<file path="config.mk">
export PLATFORM = ihp-sg13g2
export DESIGN_NAME = sqrt_arbiter
export DESIGN_NICKNAME = d
export VERILOG_FILES = /design/src/rtl/sqrt_arbiter.sv
export SDC_FILE = /design/constraint.sdc
export NUM_CORES = 1
export LEC_CHECK = 0
export BUFFER_PORTS_ARGS = -buffer_cell sg13g2_buf_2
export CAP_MARGIN = 5
export CORE_MARGIN = 22
export CORE_UTILIZATION = 30
export DETAILED_ROUTE_END_ITERATION = 8
export SLEW_MARGIN = 40
export SYNTH_ARGS = -nofsm -noshare
export SYNTH_HDL_FRONTEND = slang
export SYNTH_SLANG_ARGS = --single-unit
</file>
<file path="constraint.sdc">
create_clock -name clock -period 5 [get_ports clock]
set_clock_uncertainty 0.1 [all_clocks]
set_input_delay 0.25 -clock clock [delete_from_list [all_inputs] [get_ports clock]]
set_output_delay 0.25 -clock clock [all_outputs]
set_load 0.02 [all_outputs]
</file>
<file path="src/rtl/sqrt_arbiter.sv">
// Round-robin front end that shares one fixed-latency, non-stallable sqrt core
// among N_REQ requesters. Admission is credit-based, so no core result is ever dropped.
module sqrt_arbiter #(
    parameter int unsigned N_REQ = 4,
    parameter int unsigned LAT   = 17,
    parameter int unsigned DEPTH = 4,
    parameter int unsigned W     = 32
) (
    input  logic               clock,
    input  logic               reset,
    input  logic [N_REQ-1:0]   req_valid,
    output logic [N_REQ-1:0]   req_ready,
    input  logic [N_REQ*W-1:0] req_data,
    output logic [N_REQ-1:0]   resp_valid,
    input  logic [N_REQ-1:0]   resp_ready,
    output logic [N_REQ*W-1:0] resp_data,
    output logic [W-1:0]       sqrt_data_in,
    output logic               sqrt_data_valid,
    input  logic [W-1:0]       sqrt_data_out,
    input  logic               sqrt_data_ready,
    output logic               busy,
    output logic               err_desync,
    output logic [31:0]        issue_count
);

    localparam int unsigned IDW = (N_REQ > 1) ? $clog2(N_REQ) : 1;
    localparam int unsigned CW  = $clog2(DEPTH + 1);
    localparam int unsigned PW  = (DEPTH > 1) ? $clog2(DEPTH) : 1;

    logic [IDW-1:0]   ptr;
    logic [N_REQ-1:0] has_credit;
    logic [N_REQ-1:0] eligible;
    logic [N_REQ-1:0] grant_vec;
    logic [N_REQ-1:0] push;
    logic [N_REQ-1:0] pop;
    logic             grant_any;
    logic [IDW-1:0]   grant_id;
    int unsigned      search_idx;

    logic [LAT-1:0]   tag_valid;
    logic [IDW-1:0]   tag_id [LAT];
    logic             tail_valid;
    logic [IDW-1:0]   tail_id;

    assign eligible = req_valid & has_credit;

    // Search starts just after the last granted requester and wraps once around.
    always_comb begin
        grant_any  = 1'b0;
        grant_id   = '0;
        search_idx = 0;
        for (int unsigned j = 1; j <= N_REQ; j++) begin
            search_idx = 32'(ptr) + j;
            if (search_idx >= N_REQ) begin
                search_idx = search_idx - N_REQ;
            end
            if (!grant_any && eligible[IDW'(search_idx)]) begin
                grant_any = 1'b1;
                grant_id  = IDW'(search_idx);
            end
        end
    end

    always_comb begin
        grant_vec    = '0;
        sqrt_data_in = '0;
        for (int unsigned i = 0; i < N_REQ; i++) begin
            if (grant_any && (grant_id == IDW'(i))) begin
                grant_vec[i] = 1'b1;
                sqrt_data_in = req_data[i*W +: W];
            end
        end
    end

    assign req_ready       = grant_vec;
    assign sqrt_data_valid = grant_any;

    // Owner tags travel alongside the core so the last stage lines up with sqrt_data_ready.
    always_ff @(posedge clock) begin
        if (reset) begin
            tag_valid <= '0;
        end else begin
            tag_valid[0] <= grant_any;
            for (int unsigned s = 1; s < LAT; s++) begin
                tag_valid[s] <= tag_valid[s-1];
            end
        end
    end

    always_ff @(posedge clock) begin
        tag_id[0] <= grant_id;
        for (int unsigned s = 1; s < LAT; s++) begin
            tag_id[s] <= tag_id[s-1];
        end
    end

    assign tail_valid = tag_valid[LAT-1];
    assign tail_id    = tag_id[LAT-1];

    always_comb begin
        push = '0;
        pop  = '0;
        for (int unsigned i = 0; i < N_REQ; i++) begin
            push[i] = sqrt_data_ready && tail_valid && (tail_id == IDW'(i));
            pop[i]  = resp_valid[i] && resp_ready[i];
        end
    end

    always_ff @(posedge clock) begin
        if (reset) begin
            ptr         <= IDW'(N_REQ - 1);
            issue_count <= '0;
            err_desync  <= 1'b0;
        end else begin
            if (grant_any) begin
                ptr         <= grant_id;
                issue_count <= issue_count + 32'd1;
            end
            if (sqrt_data_ready != tail_valid) begin
                err_desync <= 1'b1;
            end
        end
    end

    for (genvar g = 0; g < N_REQ; g++) begin : g_req
        logic [W-1:0]  mem [DEPTH];
        logic [PW-1:0] rd_ptr;
        logic [PW-1:0] wr_ptr;
        logic [CW-1:0] count;
        logic [CW-1:0] credit;

        // Credits mirror free FIFO space not yet claimed by in-flight operands.
        always_ff @(posedge clock) begin
            if (reset) begin
                credit <= CW'(DEPTH);
                count  <= '0;
                rd_ptr <= '0;
                wr_ptr <= '0;
            end else begin
                if (grant_vec[g] && !pop[g]) begin
                    credit <= credit - CW'(1);
                end else if (pop[g] && !grant_vec[g]) begin
                    credit <= credit + CW'(1);
                end
                if (push[g] && !pop[g]) begin
                    count <= count + CW'(1);
                end else if (pop[g] && !push[g]) begin
                    count <= count - CW'(1);
                end
                if (push[g]) begin
                    wr_ptr <= (wr_ptr == PW'(DEPTH - 1)) ? '0 : wr_ptr + PW'(1);
                end
                if (pop[g]) begin
                    rd_ptr <= (rd_ptr == PW'(DEPTH - 1)) ? '0 : rd_ptr + PW'(1);
                end
            end
        end

        always_ff @(posedge clock) begin
            if (push[g]) begin
                mem[wr_ptr] <= sqrt_data_out;
            end
        end

        assign has_credit[g]       = (credit != '0);
        assign resp_valid[g]       = (count != '0);
        assign resp_data[g*W +: W] = mem[rd_ptr];
    end

    assign busy = (|tag_valid) || (|resp_valid);

endmodule
</file>
## Word-level counts from Yosys, hierarchy flattened

Memories as Yosys holds them, arrays and structs flattened. A register that Yosys moved wholly into a read port is not among the register bits.
Index checks and enable logic that the tools add are counted.

| word-level totals | value |
|---|---|
| memories | 5 |
| register bits after elaboration | 92 |
| memory bits (writable) | 546 |
| output and inout port bits | 203 |
| bits of input ports | 171 |
| logic and storage cells | 218 |

| cells by class | value |
|---|---|
| muxes and demuxes | 68 |
| order comparisons | 8 |
| equality and inequality tests | 15 |
| bitwise gates (word level) | 1 |
| reduce and logical (&&, ||, !) cells | 68 |
| add/subtract/negate cells | 33 |

Memory list:

| name | words | width | read ports | clocked after memory_dff | write ports | line | text |
|---|---|---|---|---|---|---|---|
| g_req[0].mem | 4 | 32 | 1 | 1 | 1 | 126 | `logic [W-1:0] mem [DEPTH];` |
| g_req[1].mem | 4 | 32 | 1 | 1 | 1 | 126 |  |
| g_req[2].mem | 4 | 32 | 1 | 1 | 1 | 126 |  |
| g_req[3].mem | 4 | 32 | 1 | 1 | 1 | 126 |  |
| tag_id | 17 | 2 | 17 | 0 | 17 | 41 | `logic [IDW-1:0] tag_id [LAT];` |

Operators by type and width:

| operator | number |
|---|---|
| $mux 32 | 4 |
| $mux 2 | 24 |
| $mux 3 | 16 |
| $add 32x1->32 const B | 1 |
| $logic_and 1x1->1 | 32 |
| $add 3x1->3 const B | 8 |
| $eq 2x2->1 const B | 12 |
| $reduce_bool 3->1 | 8 |
| $sub 3x1->3 const B | 8 |
| $mux 1 | 20 |
| $reduce_or 17->1 | 1 |
| $add 2x1->2 const B | 8 |
| $reduce_bool 2->1 | 8 |
| $logic_not 1->1 | 15 |
| $lt 2x3->1 const B | 4 |
| $ge 3x3->1 const B | 3 |
| $bmux 1 s2 | 4 |
| $sub 2x1->2 const B | 4 |
| $add 2x2->3 const B | 2 |
| $add 2x3->4 const B | 1 |
| $and 4x4->4 | 1 |
| $eq 2x1->1 const B | 2 |
| $ge 4x3->1 const B | 1 |
| $logic_not 2->1 | 2 |
| 4 further kinds | 4 |

## Longest topological paths before layout

Gate-level depths: netlist of the first run.

| depth | value |
|---|---|
| depth after elaboration | 22 |
| depth in mapped cells | 13 |
| mapped depth without buffers | 8 |

## Worst setup path after synthesis of the first run

No wires, ideal clock.

| timing | value |
|---|---|
| path kind | register to output |
| from | register g_req[1].credit[0] |
| to | output port sqrt_data_in[22] |
| required time | 4.650 ns |
| stages on the path, launching flop included | 14 |
| path buffers | 6 |
| arrival time | 1.395 ns |
| slack | 3.255 ns |
| path through | dfrbpq_1 -> buf_8 -> or3_1 -> buf_2 -> and2_1 -> buf_2 -> a221oi_1 -> o21ai_1 -> buf_2 -> and2_1 -> buf_4 -> buf_4 -> a22oi_1 -> nand2_1 |

| on the way | value |
|---|---|
| cells in the longest elaborated chain, start to end | 20 |
| elaborated cells between the ends (all ways) | 36 |
| classes of those cells | eq/ne (3); mux (20); bitwise (1); reduce/logical (12) |

RTL lines:

| what | line | text |
|---|---|---|
| from (decl) | 130 | `logic [CW-1:0] credit;` |
| from (signal assigned) | 135 | `credit <= CW'(DEPTH);` |
| from (signal assigned) | 141 | `credit <= credit - CW'(1);` |
| from (signal assigned) | 143 | `credit <= credit + CW'(1);` |
| $reduce_bool 3->1 * | 165 | `assign has_credit[g] = (credit != '0);` |
| $and 4x4->4 * | 45 | `assign eligible = req_valid & has_credit;` |
| $bmux 1 s2 | 57 | `if (!grant_any && eligible[IDW'(search_idx)]) begin` |
| $mux 1 (implied by the code) | 57 |  |
| $mux 1 | 57 |  |
| $logic_not 1->1 | 57 |  |
| $logic_and 1x1->1 | 57 |  |
| $mux 1 | 57 |  |
| [... 2 more ...] | n/a |  |
| $mux 1 | 57 |  |
| $logic_not 1->1 | 57 |  |
| $logic_and 1x1->1 | 57 |  |
| $mux 2 | 57 |  |
| $logic_not 2->1 | 68 | `if (grant_any && (grant_id == IDW'(i))) begin` |
| $logic_and 1x1->1 | 68 |  |
| $mux 32 (3 in series) | 68 |  |
| $mux 32 * | 68 |  |
| to (decl) | 17 | `output logic [W-1:0] sqrt_data_in,` |

Every way passes the cells marked *; elsewhere a longest branch is shown, timed or not. The select of a mux whose other input is x is not followed.

## Final worst setup path of the first run

| timing | value |
|---|---|
| from | register g_req[3].credit[0] |
| to | output port sqrt_data_in[15] |

| on the way | value |
|---|---|
| cells in the longest elaborated chain, start to end | 20 |
| elaborated cells between the ends (all ways) | 36 |
| classes of those cells | eq/ne (3); mux (20); bitwise (1); reduce/logical (12) |

RTL lines:

| what | line |
|---|---|
| from (decl) | 130 |
| from (signal assigned) | 135 |
| from (signal assigned) | 141 |
| from (signal assigned) | 143 |
| $reduce_bool 3->1 * | 165 |
| $and 4x4->4 * | 45 |
| $bmux 1 s2 | 57 |
| $mux 1 (implied by the code) | 57 |
| $mux 1 | 57 |
| $logic_not 1->1 | 57 |
| $logic_and 1x1->1 | 57 |
| $mux 1 | 57 |
| [... 2 more ...] | n/a |
| $mux 1 | 57 |
| $logic_not 1->1 | 57 |
| $logic_and 1x1->1 | 57 |
| $mux 2 | 57 |
| $logic_not 2->1 | 68 |
| $logic_and 1x1->1 | 68 |
| $mux 32 (3 in series) | 68 |
| $mux 32 * | 68 |

Marks and branches as above.

==> results of run 1 <==
## sequential cells by signal (all words and copies together) (netlist names), named ones only
| signal | cells |
|---|---|
| err_desync | 1 |
| g_req.count | 12 |
| g_req.credit | 12 |
| g_req.mem | 512 |
| g_req.rd_ptr | 8 |
| g_req.wr_ptr | 8 |
| issue_count | 32 |
| ptr | 2 |
| tag_id | 34 |
| tag_valid | 17 |
## layout make-up
| type | instances | area, um2 | share of cell area (%) |
|---|---|---|---|
| Sequential cell | 646 | 31600 | 47.7 |
| Inverter | 20 | 114 | 0.172 |
| Timing Repair Buffer | 602 | 5310 | 8.01 |
| Tie cell | 646 | 4690 | 7.07 |
| Multi-Input combinational cell | 1144 | 19400 | 29.3 |
| Clock buffer | 113 | 5130 | 7.73 |
| Clock inverter | 1 | 7.26 | 0.0109 |
## worst max-delay path: stages, from the launching register on
cell and delay [ns]:
dfrbpq_1 0.23, or3_1 0.16, and2_1 0.14, a221oi_1 0.08, o21ai_1 0.29, buf_1 0.20, buf_1 0.18, buf_1 0.20
buf_1 0.26, mux2_1 0.22, nand2_1 0.05, nand2_1 0.06, buf_2 0.11
## logic make-up after synthesis
kind of cell | Yosys count
AOI/OAI and AO/OA | 68
xor gates and xnor gates | 63
buffers and inverters | 260
DFF | 646
muxes | 683
other | 1
and+or+nand+nor | 330
## synthesized netlist by cell type
cell type	number
nor2_2	1
nor3_2	3
inv_4	1
nor4_1	7
tiehi	1
a221oi_1	2
mux4_1	128
and4_1	7
buf_1	149
inv_1	19
buf_4	19
buf_8	7
xnor2_1	45
a21o_1	4
nand3_1	23
nand2_1	98
dfrbpq_1	646
or3_1	9
nor4_2	2
mux2_1	555
nand2b_1	9
nor2b_1	26
a21oi_1	16
xor2_1	18
a22oi_1	40
o21ai_1	6
buf_2	65
nand3b_1	5
nand2_2	1
nor3_1	21
nor2_1	87
or2_1	7
and3_1	4
and2_1	15
nand4_1	5
## metrics by stage
stage | std cells | hold WS, ns
after global routing | 3172 | 0.00984
after global placement | 3029 | 0.0846
after detailed placement | 3029 | 0.0842
after floorplan | 2696 | 0.0836
after CTS | 3166 | 0.00515
final | 3172 | 0.0833
## worst max-delay path by stage
stage / start / endpoint / slack, ns / cells after the start
5_1_grt: g_req[3].credit[0]$_SDFFE_PP0P_ / sqrt_data_in[9] / 1.89 / 12
2_1_floorplan: g_req[1].credit[0]$_SDFFE_PP0P_ / sqrt_data_in[22] / 3.25 / 13
4_1_cts: g_req[3].credit[0]$_SDFFE_PP0P_ / sqrt_data_in[9] / 2.07 / 12
6_report: g_req[3].credit[0]$_SDFFE_PP0P_ / sqrt_data_in[15] / 2.14 / 12
3_3_place_gp: g_req[3].credit[0]$_SDFFE_PP0P_ / sqrt_data_in[7] / 2.61 / 12
3_5_place_dp: g_req[3].credit[0]$_SDFFE_PP0P_ / sqrt_data_in[9] / 2.54 / 12
## timing repair
action                    in CTS  in global routing
hold endpoints to repair      80                 28
hold buffers                  23                  6
setup buffers                  0                  0
## placed cells by master, fill, tap and decap left out, drive strengths merged, types with 26 or more instances in the layout
cell type | synthesis | layout
tiehi | 1 | 646
a22oi | 40 | 40
xnor2 | 45 | 45
nand2 | 99 | 99
dlygate4sd3 | 0 | 29
nor2b | 26 | 26
nor2 | 88 | 88
mux2 | 555 | 555
buf | 240 | 686
dfrbpq | 646 | 646
mux4 | 128 | 128
## power groups by stage
stage	Combinational, mW	Sequential, mW	Clock [mW]
finish	1.05	7.31	4.87
detailed placement	1.02	7.36	0
CTS	1.04	7.31	4.94
global placement	1.02	7.36	0
floorplan	0.800	7.33	0
global route	1.13	7.32	5.13
## per-layer routing
metal / track usage, % / vias to the layer above / share of wire, %
Metal5: 0 / - / 0.0028
Metal4: 0.0173 / 2 / 0.72
Metal3: 11.0 / 144 / 48
Metal2: 14.4 / 8082 / 51
Metal1: - / 9489 / -
==> flow_summary.yaml, run 1 <==
status:
  status: "finished, violations left"
  violations: "fanout limit"
yosys:
  synthDominantCellAreaShare_pct: 59.4
  yosysTopAreaCell: "dfrbpq_1"
  ys_seq_elements: 646
  synth-compound-area-share_pct: 1.34
  synthCells: 2051
  synth-simple-area-share_pct: 5.32
  synth.area.mux_share_pct: 28.0
  synth_xor_area_share_pct: 1.72
  ys_top_cells_by_area: "dfrbpq_1 (59%), mux2_1 (19%), mux4_1 (9.2%), buf_1 (2.0%), nand2_1 (1.3%)"
  syn_area_um2: 53300
  ys_seq_area_share_pct: 59.4
  yosysUniqueCellTypes: 35
  ys_warn_count: 2
  synth_comb_area_leader: "multiplexers"
  avgSynthCellArea_um2: 26.0
hold_path:
  whs_endpoint: "tag_id[0][22]$_DFF_P_"
  hold_class: "reg2reg"
  whs_path_depth: 0
  min_from: "tag_id[0][20]$_DFF_P_"
finish:
  nNetsFinal: 3329
  fin_area_um2: 66300
  final_util_pct: 37.5
  n_fill_cell: 10500
  diodes: 0
  drive_above_1_share_pct: 15.6
  areaGrowthSynthToFinish_pct: 24.4
placement:
  io_buffer_count: 373
  dpl.hpwl_um: 82800
  globalplace.congestion: 0.611
  dpl-instance-area_um2: 60700
  post-place-ws_ns: 2.54
cts:
  clock_path_buffers: 3
  clock_sinks: 646
  ctsResizeCount: 0
  clk_pin_slew_worst_paths_ns: 0.02
  cts_made_buffers: 98
  cts_htree_levels: 4
  tritoncts: "built"
  clock-root-buffer: "buf_16"
  insertion_delay_ns: 0.36
sta:
  finalSetupTns_ns: 0
  drv_fanout: 1
  setup_ws_ns: 2.14
  tightestPinTransition_ns: 0.620
  rsz0062_at_grt: "false"
  finalHoldViolCount: 0
  finalCritPeriodShare_pct: 57.1
  setup_violations: 0
  max_freq_mhz: 350
  period_needed_ns: 2.86
  final_max_slew_viol_count: 0
  max_slew_margin_pct: 75.3
floorplan:
  core_area_um2: 177000
  floorplan.initialDensity_pct: 30.2
  io_pins: 374
  die_h_um: 465
  dieWidth_um: 465
  num_rows: 111
  fp.dieArea_um2: 217000
  nWellTaps: 0
global_route:
  grt_pass1_vias: 19700
  grt_max_degree: 17
  antenna_found_initial: 0
  overflow: 0
  grt_pass1_wl_um: 155000
  grtUsageTotal_pct: 6.28
drt:
  detail-route-antenna-nets: 0
  route.metal3.wl_um: 50900
  drcViolationCount: 0
  wl_metal4_um: 760
  vias_per_cell: 5.59
  routedWlPerCell_um: 33.5
  drtIter0Drc: 548
  dr_total_vias: 17700
  drtPass1Iterations: 4
  wl_metal2_um: 54500
  totalWireLength_um: 106000
power_and_ir_drop:
  p_comb_share_pct: 8.0
  total_power_mw: 13.2
  switching_share_pct: 16.9
  ir_worst_vdd_v: 0.00292
  power_switching_mw: 2.23
  p_leak_nw: 7330
  p_seq_share_pct: 55.2
  p_clk_share_pct: 36.8
  powerDensity_nw_per_um2: 200
  p_int_mw: 11.0
worst_setup_path:
  rr_startpoint: "tag_id[0][33]$_DFF_P_"
  worst-setup-path-type: "reg2out"
  cp-end-kind: "output pin"
  r2r_setup_slack_ns: 2.76
  cp-start-kind: "flip-flop"
  r2r_end: "g_req[3].mem[1][5]$_DFFE_PP_"
  worstPathArrival_ns: 2.51
  cp_max_fo: 8
  required_ns: 4.65
  worst-r2r-cell-count: 7
flow_run:
  maxCapViolations: 0
(Power assumes the default switching activity.)
==> inputs of run 2 (changes only) <==
Clock period 5 ns to 2.66 ns, I/O delays scaled along.
==> run 2 against run 1 <==
The run still ends with fanout limit unresolved. Final cell count increased by 1.2%. Worst hold slack improved by 0.0060 ns. Routed wire length decreased by 0.17%. Critical path depth decreased by 2. Sequential share of layout area decreased by 0.37 points. Highest routed layer is now Metal4. Non-clock buffer count increased by 37. Flip-flop and latch count unchanged. Largest power group unchanged. Global-route usage about the same. Critical path type unchanged. Combinational power increased by 94%. Final area increased by 0.77%. Worst setup slack got worse by 1.9 ns.
==> flow_summary.yaml, run 2 (synthesis results as in run 1) <==
hold_path:
  min_from: "tag_id[0][18]$_DFF_P_"
  whs_endpoint: "tag_id[0][20]$_DFF_P_"
  whs_path_depth: 0
  hold_class: "reg2reg"
cts:
  clk_pin_slew_worst_paths_ns: 0.03
  clock_sinks: 646
  clock-root-buffer: "buf_16"
  clock_path_buffers: 3
  tritoncts: "built"
  cts_made_buffers: 98
  insertion_delay_ns: 0.34
  ctsResizeCount: 0
  cts_htree_levels: 4
drt:
  drtPass1Iterations: 4
  drtIter0Drc: 596
  dr_total_vias: 17800
  routedWlPerCell_um: 33.0
  vias_per_cell: 5.56
  detail-route-antenna-nets: 0
  totalWireLength_um: 106000
  drcViolationCount: 0
power_and_ir_drop:
  switching_share_pct: 17.1
  p_leak_nw: 7300
  p_int_mw: 20.7
  ir_worst_vdd_v: 0.00424
  power_switching_mw: 4.27
  p_seq_share_pct: 55.0
  p_clk_share_pct: 36.8
  total_power_mw: 25.0
  powerDensity_nw_per_um2: 374
  p_comb_share_pct: 8.2
worst_setup_path:
  startpoint: "g_req[1].credit[0]$_SDFFE_PP0P_"
  rr_startpoint: "issue_count[3]$_SDFFE_PP0P_"
  cp-start-kind: "flip-flop"
  r2r_setup_slack_ns: 0.74
  worstPathArrival_ns: 2.16
  worst-r2r-cell-count: 8
  required_ns: 2.43
  cp-end-kind: "output pin"
  worst-setup-path-type: "reg2out"
  r2r_end: "issue_count[26]$_SDFFE_PP0P_"
  cp_max_fo: 8
global_route:
  grtUsageTotal_pct: 6.25
  overflow: 0
  grt_max_degree: 17
  grt_pass1_vias: 19700
  grt_pass1_wl_um: 155000
  antenna_found_initial: 0
status:
  violations: "fanout limit"
  status: "finished, violations left"
sta:
  max_slew_margin_pct: 74.0
  holdWs_ns: 0.0893
  finalSetupTns_ns: 0
  tightestPinTransition_ns: 0.651
  drv_fanout: 1
  setup_violations: 0
  max_freq_mhz: 418
  finalHoldViolCount: 0
  final_max_slew_viol_count: 0
  period_needed_ns: 2.39
  finalCritPeriodShare_pct: 90.0
  rsz0062_at_grt: "false"
finish:
  top_regs: "g_req.mem x512, tag_id x34, issue_count x32"
  regMostFlops: "g_req.mem"
  largest_reg_flops: 512
  nNetsFinal: 3366
  diodes: 0
  drive_above_1_share_pct: 16.9
  multi_input_area_um2: 19400
  areaGrowthSynthToFinish_pct: 25.4
  n_fill_cell: 10600
  mostFrequentLayoutCells: "dfrbpq_1 (646), tiehi (646), mux2_1 (555), buf_2 (406), buf_1 (184)"
  seq_area_um2: 31600
floorplan:
  num_rows: 111
  dieWidth_um: 465
  fp.dieArea_um2: 217000
  io_pins: 374
  core_area_um2: 177000
  die_h_um: 465
  nWellTaps: 0
  floorplan.initialDensity_pct: 30.2
flow_run:
  maxCapViolations: 0
placement:
  io_buffer_count: 373
  globalplace.congestion: 0.607
  dpl.hpwl_um: 82100
-- run 2: cell count changes in the layout (fill, tap and decap cells not counted) --
cell and change:
buf_2 +33, buf_8 +3, buf_1 -16, dlygate4sd3_1 +6, buf_4 +11
-- run 2: metrics by stage --
| stage | util [%] | instance area, um2 | setup WS [ns] | cells |
|---|---|---|---|---|
| floorplan | - | 58000 | 0.971 | 2696 |
| global placement | 34.6 | 61100 | 0.649 | 3055 |
| detailed placement | 34.6 | 61100 | 0.577 | 3055 |
| CTS | 37.8 | 66800 | 0.138 | 3204 |
| global route | 37.8 | 66800 | 0.0300 | 3209 |
| finish | 37.8 | 66800 | 0.265 | 3209 |
-- run 2: routing by layer --
layer,up-vias,track usage [%],wire (um),share of wire [%]
Metal4,0,0.0730,1210,1.1
Metal1,9566,-,-,-
Metal3,157,10.8,50300,48
Metal2,8112,14.4,54400,51
Metal5,-,0,0,0
-- run 2: worst max-delay path, stage by stage, from the launching register on --
cell,delay (ns)
dfrbpq_1,0.22
or3_1,0.19
a22oi_1,0.20
nand3b_1,0.12
nand3_1,0.23
and2_1,0.19
buf_1,0.17
buf_1,0.18
a22oi_1,0.13
nand2_1,0.07
buf_2,0.11
-- run 2: worst max path at each step --
stage                                      end  slack (ns)  cells after the start
2_1_floorplan  g_req[2].credit[1]$_SDFFE_PP0P_        0.97                     12
6_report                      sqrt_data_in[24]        0.27                     10
3_3_place_gp                  sqrt_data_in[16]        0.65                     10
4_1_cts                        sqrt_data_in[8]        0.14                     10
3_5_place_dp                   sqrt_data_in[8]        0.58                     10
5_1_grt                       sqrt_data_in[11]        0.03                     10
-- run 2: cell type report --
class / instances / share of cell area [%]
Timing Repair Buffer: 639 / 8.71
Clock buffer: 113 / 7.67
Multi-Input combinational cell: 1144 / 29.1
Tie cell: 646 / 7.02
Inverter: 20 / 0.171
Clock inverter: 1 / 0.0109
Sequential cell: 646 / 47.4
-- run 2: timing repair --
item,CTS,global route
setup endpoints to repair,0,14
setup buffers,0,5
hold buffers,35,0
endpoints found under the hold margin,171,0
-- run 2: power by group through the flow --
stage	Clock (mW)	Combinational [mW]	Sequential (mW)
after floorplan	0	1.50	13.8
after global placement	0	1.95	13.8
after detailed placement	0	1.96	13.8
after CTS	9.34	2.00	13.7
after global routing	9.70	2.20	13.8
final	9.20	2.04	13.7
==> inputs of run 3 (changes only) <==
Settings changed: RECOVER_POWER set to 100.
==> run 3 against run 2 <==
The flow still finishes with violations (fanout limit). Clock power about the same. Flip-flop and latch count unchanged. Maximum frequency is 1.4% lower. Routed wire length shrank 0.19%. Global-route usage unchanged. Worst hold slack about the same. Critical path type unchanged.
==> flow_summary.yaml, run 3 (synthesis results as in run 1) <==
drt:
  routedWlPerCell_um: 33.0
  vias_per_cell: 5.57
  drtIter0Drc: 593
  wl_metal4_um: 1130
  wl_metal2_um: 54200
  route.top_layer_used: "Metal4"
  route.metal3.wl_um: 50400
  drtPass1Iterations: 5
  totalWireLength_um: 106000
  drcViolationCount: 0
  detail-route-antenna-nets: 0
  dr_total_vias: 17900
worst_setup_path:
  path_cells: "or3_1 -> and2_1 -> a221oi_1 -> o21ai_1 -> buf_1 -> buf_1 -> buf_1 -> mux2_1 -> nand2_1 -> nand2_1 -> buf_1"
  endpoint: "sqrt_data_in[30]"
  required_ns: 2.43
  rr_startpoint: "tag_valid[16]$_SDFF_PP0_"
  worst-path-buf-inv: 4
  r2r_end: "g_req[1].mem[1][5]$_DFFE_PP_"
  cp-end-kind: "output pin"
  crit_top_cell: "buf_1"
  cp_max_fo: 8
  startpoint: "g_req[3].credit[0]$_SDFFE_PP0P_"
  cp-start-kind: "flip-flop"
  worst-r2r-cell-count: 7
  cpMaxStageDelayCell: "buf_1"
  critical_path_cell_count: 11
  cp_top_family: "buffers and inverters"
  worstPathArrival_ns: 2.20
  r2r_setup_slack_ns: 0.46
  max_stage_delay_ns: 0.25
  worst-setup-path-type: "reg2out"
global_route:
  grt_pass1_wl_um: 155000
  antenna_found_initial: 0
  grt_max_degree: 17
  grt_pass1_vias: 19700
  grtUsageTotal_pct: 6.25
  overflow: 0
power_and_ir_drop:
  powerDensity_nw_per_um2: 376
  ir_worst_vdd_v: 0.00458
  p_leak_nw: 7310
  total_power_mw: 24.9
sta:
  period_needed_ns: 2.43
  finalCritPeriodShare_pct: 91.3
  tightestPinTransition_ns: 0.609
  setup_ws_ns: 0.231
  finalHoldViolCount: 0
  max_freq_mhz: 412
  drv_fanout: 1
  max_slew_margin_pct: 75.7
  final_max_slew_viol_count: 0
  setup_violations: 0
  rsz0062_at_grt: "false"
  finalSetupTns_ns: 0
finish:
  regMostFlops: "g_req.mem"
  seq_area_um2: 31600
  nNetsFinal: 3366
  mostFrequentLayoutCells: "dfrbpq_1 (646), tiehi (646), mux2_1 (555), buf_1 (424), buf_2 (179)"
  fin_cells: 3209
  areaGrowthSynthToFinish_pct: 24.3
  diodes: 0
  top_regs: "g_req.mem x512, tag_id x34, issue_count x32"
  largest_reg_flops: 512
  multi_input_area_um2: 19400
  n_fill_cell: 10600
  drive_above_1_share_pct: 9.22
placement:
  io_buffer_count: 373
  globalplace.congestion: 0.607
  placed_cells: 3055
  post-place-ws_ns: 0.577
  dpl.hpwl_um: 82100
cts:
  clk_pin_slew_worst_paths_ns: 0.03
  insertion_delay_ns: 0.34
  clock_path_buffers: 3
  cts_htree_levels: 4
  ctsResizeCount: 0
  tritoncts: "built"
  clock-root-buffer: "buf_16"
  clock_sinks: 646
  cts_made_buffers: 98
floorplan:
  die_h_um: 465
  io_pins: 374
  num_rows: 111
  core_area_um2: 177000
  floorplan.initialDensity_pct: 30.2
  nWellTaps: 0
  fp.dieArea_um2: 217000
  dieWidth_um: 465
status:
  violations: "fanout limit"
  status: "finished, violations left"
hold_path:
  hold_class: "reg2reg"
  whs_path_depth: 0
flow_run:
  maxCapViolations: 0
run 3: changes by cell type in the layout (fill, tap and decap cells not counted), moves of 2 or more:
cell    previous run  this run
nor3_2             3         0
buf_2            406       179
buf_4             11         0
nor3_1            21        24
buf_1            184       424
buf_8              3         1
run 3: worst reg2reg max path, stage delays in order (launching register included):
cell and delay, ns:
dfrbpq_1 0.21, nand2_1 0.12, nor3_1 0.33, nand2_1 0.19, nor2_1 0.25, buf_1 0.34
buf_1 0.33, mux2_1 0.22
run 3: per-layer routing:
| layer | GRT usage, % | up-vias |
|---|---|---|
| Metal2 | 14.4 | 8166 |
| Metal5 | 0 | - |
| Metal4 | 0.0730 | 0 |
| Metal3 | 10.8 | 157 |
| Metal1 | - | 9567 |
run 3: final cells by class:
class	instances	share of cell area, %
clock inverter	1	0.0110
timing repair buffer	639	7.99
clock buffer	113	7.74
multi-input combinational	1144	29.2
tie	646	7.08
sequential	646	47.8
inverter	20	0.164
run 3: repair_timing:
item | in CTS | in global routing
hold endpoints to repair | 171 | 0
setup buffers | 0 | 5
endpoints found under the setup margin | 0 | 14
hold buffers | 35 | 0
run 3: worst min-delay path by stage:
stage / startpoint / end / slack (ns)
after floorplan: tag_id[0][8]$_DFF_P_ / tag_id[0][10]$_DFF_P_ / 0.08
after global placement: tag_id[0][1]$_DFF_P_ / tag_id[0][3]$_DFF_P_ / 0.08
after detailed placement: tag_id[0][6]$_DFF_P_ / tag_id[0][8]$_DFF_P_ / 0.08
after CTS: sqrt_data_out[18] / g_req[2].mem[1][18]$_DFFE_PP_ / 0.009
after global routing: sqrt_data_out[18] / g_req[2].mem[1][18]$_DFFE_PP_ / 0.03
final: tag_id[0][18]$_DFF_P_ / tag_id[0][20]$_DFF_P_ / 0.09
run 3: power by group:
part | switching (mW) | internal, mW
Clock | 3.04 | 6.16
Combinational | 1.12 | 0.841
Sequential | 0.102 | 13.6
run 3: through the flow:
step           hold WS (ns)  instance area, um2  util [%]
2_1_floorplan        0.0836               58000         -
3_3_place_gp         0.0840               61100      34.6
3_5_place_dp         0.0842               61100      34.6
4_1_cts             0.00932               66800      37.8
5_1_grt              0.0279               66200      37.5
6_report             0.0894               66200      37.5
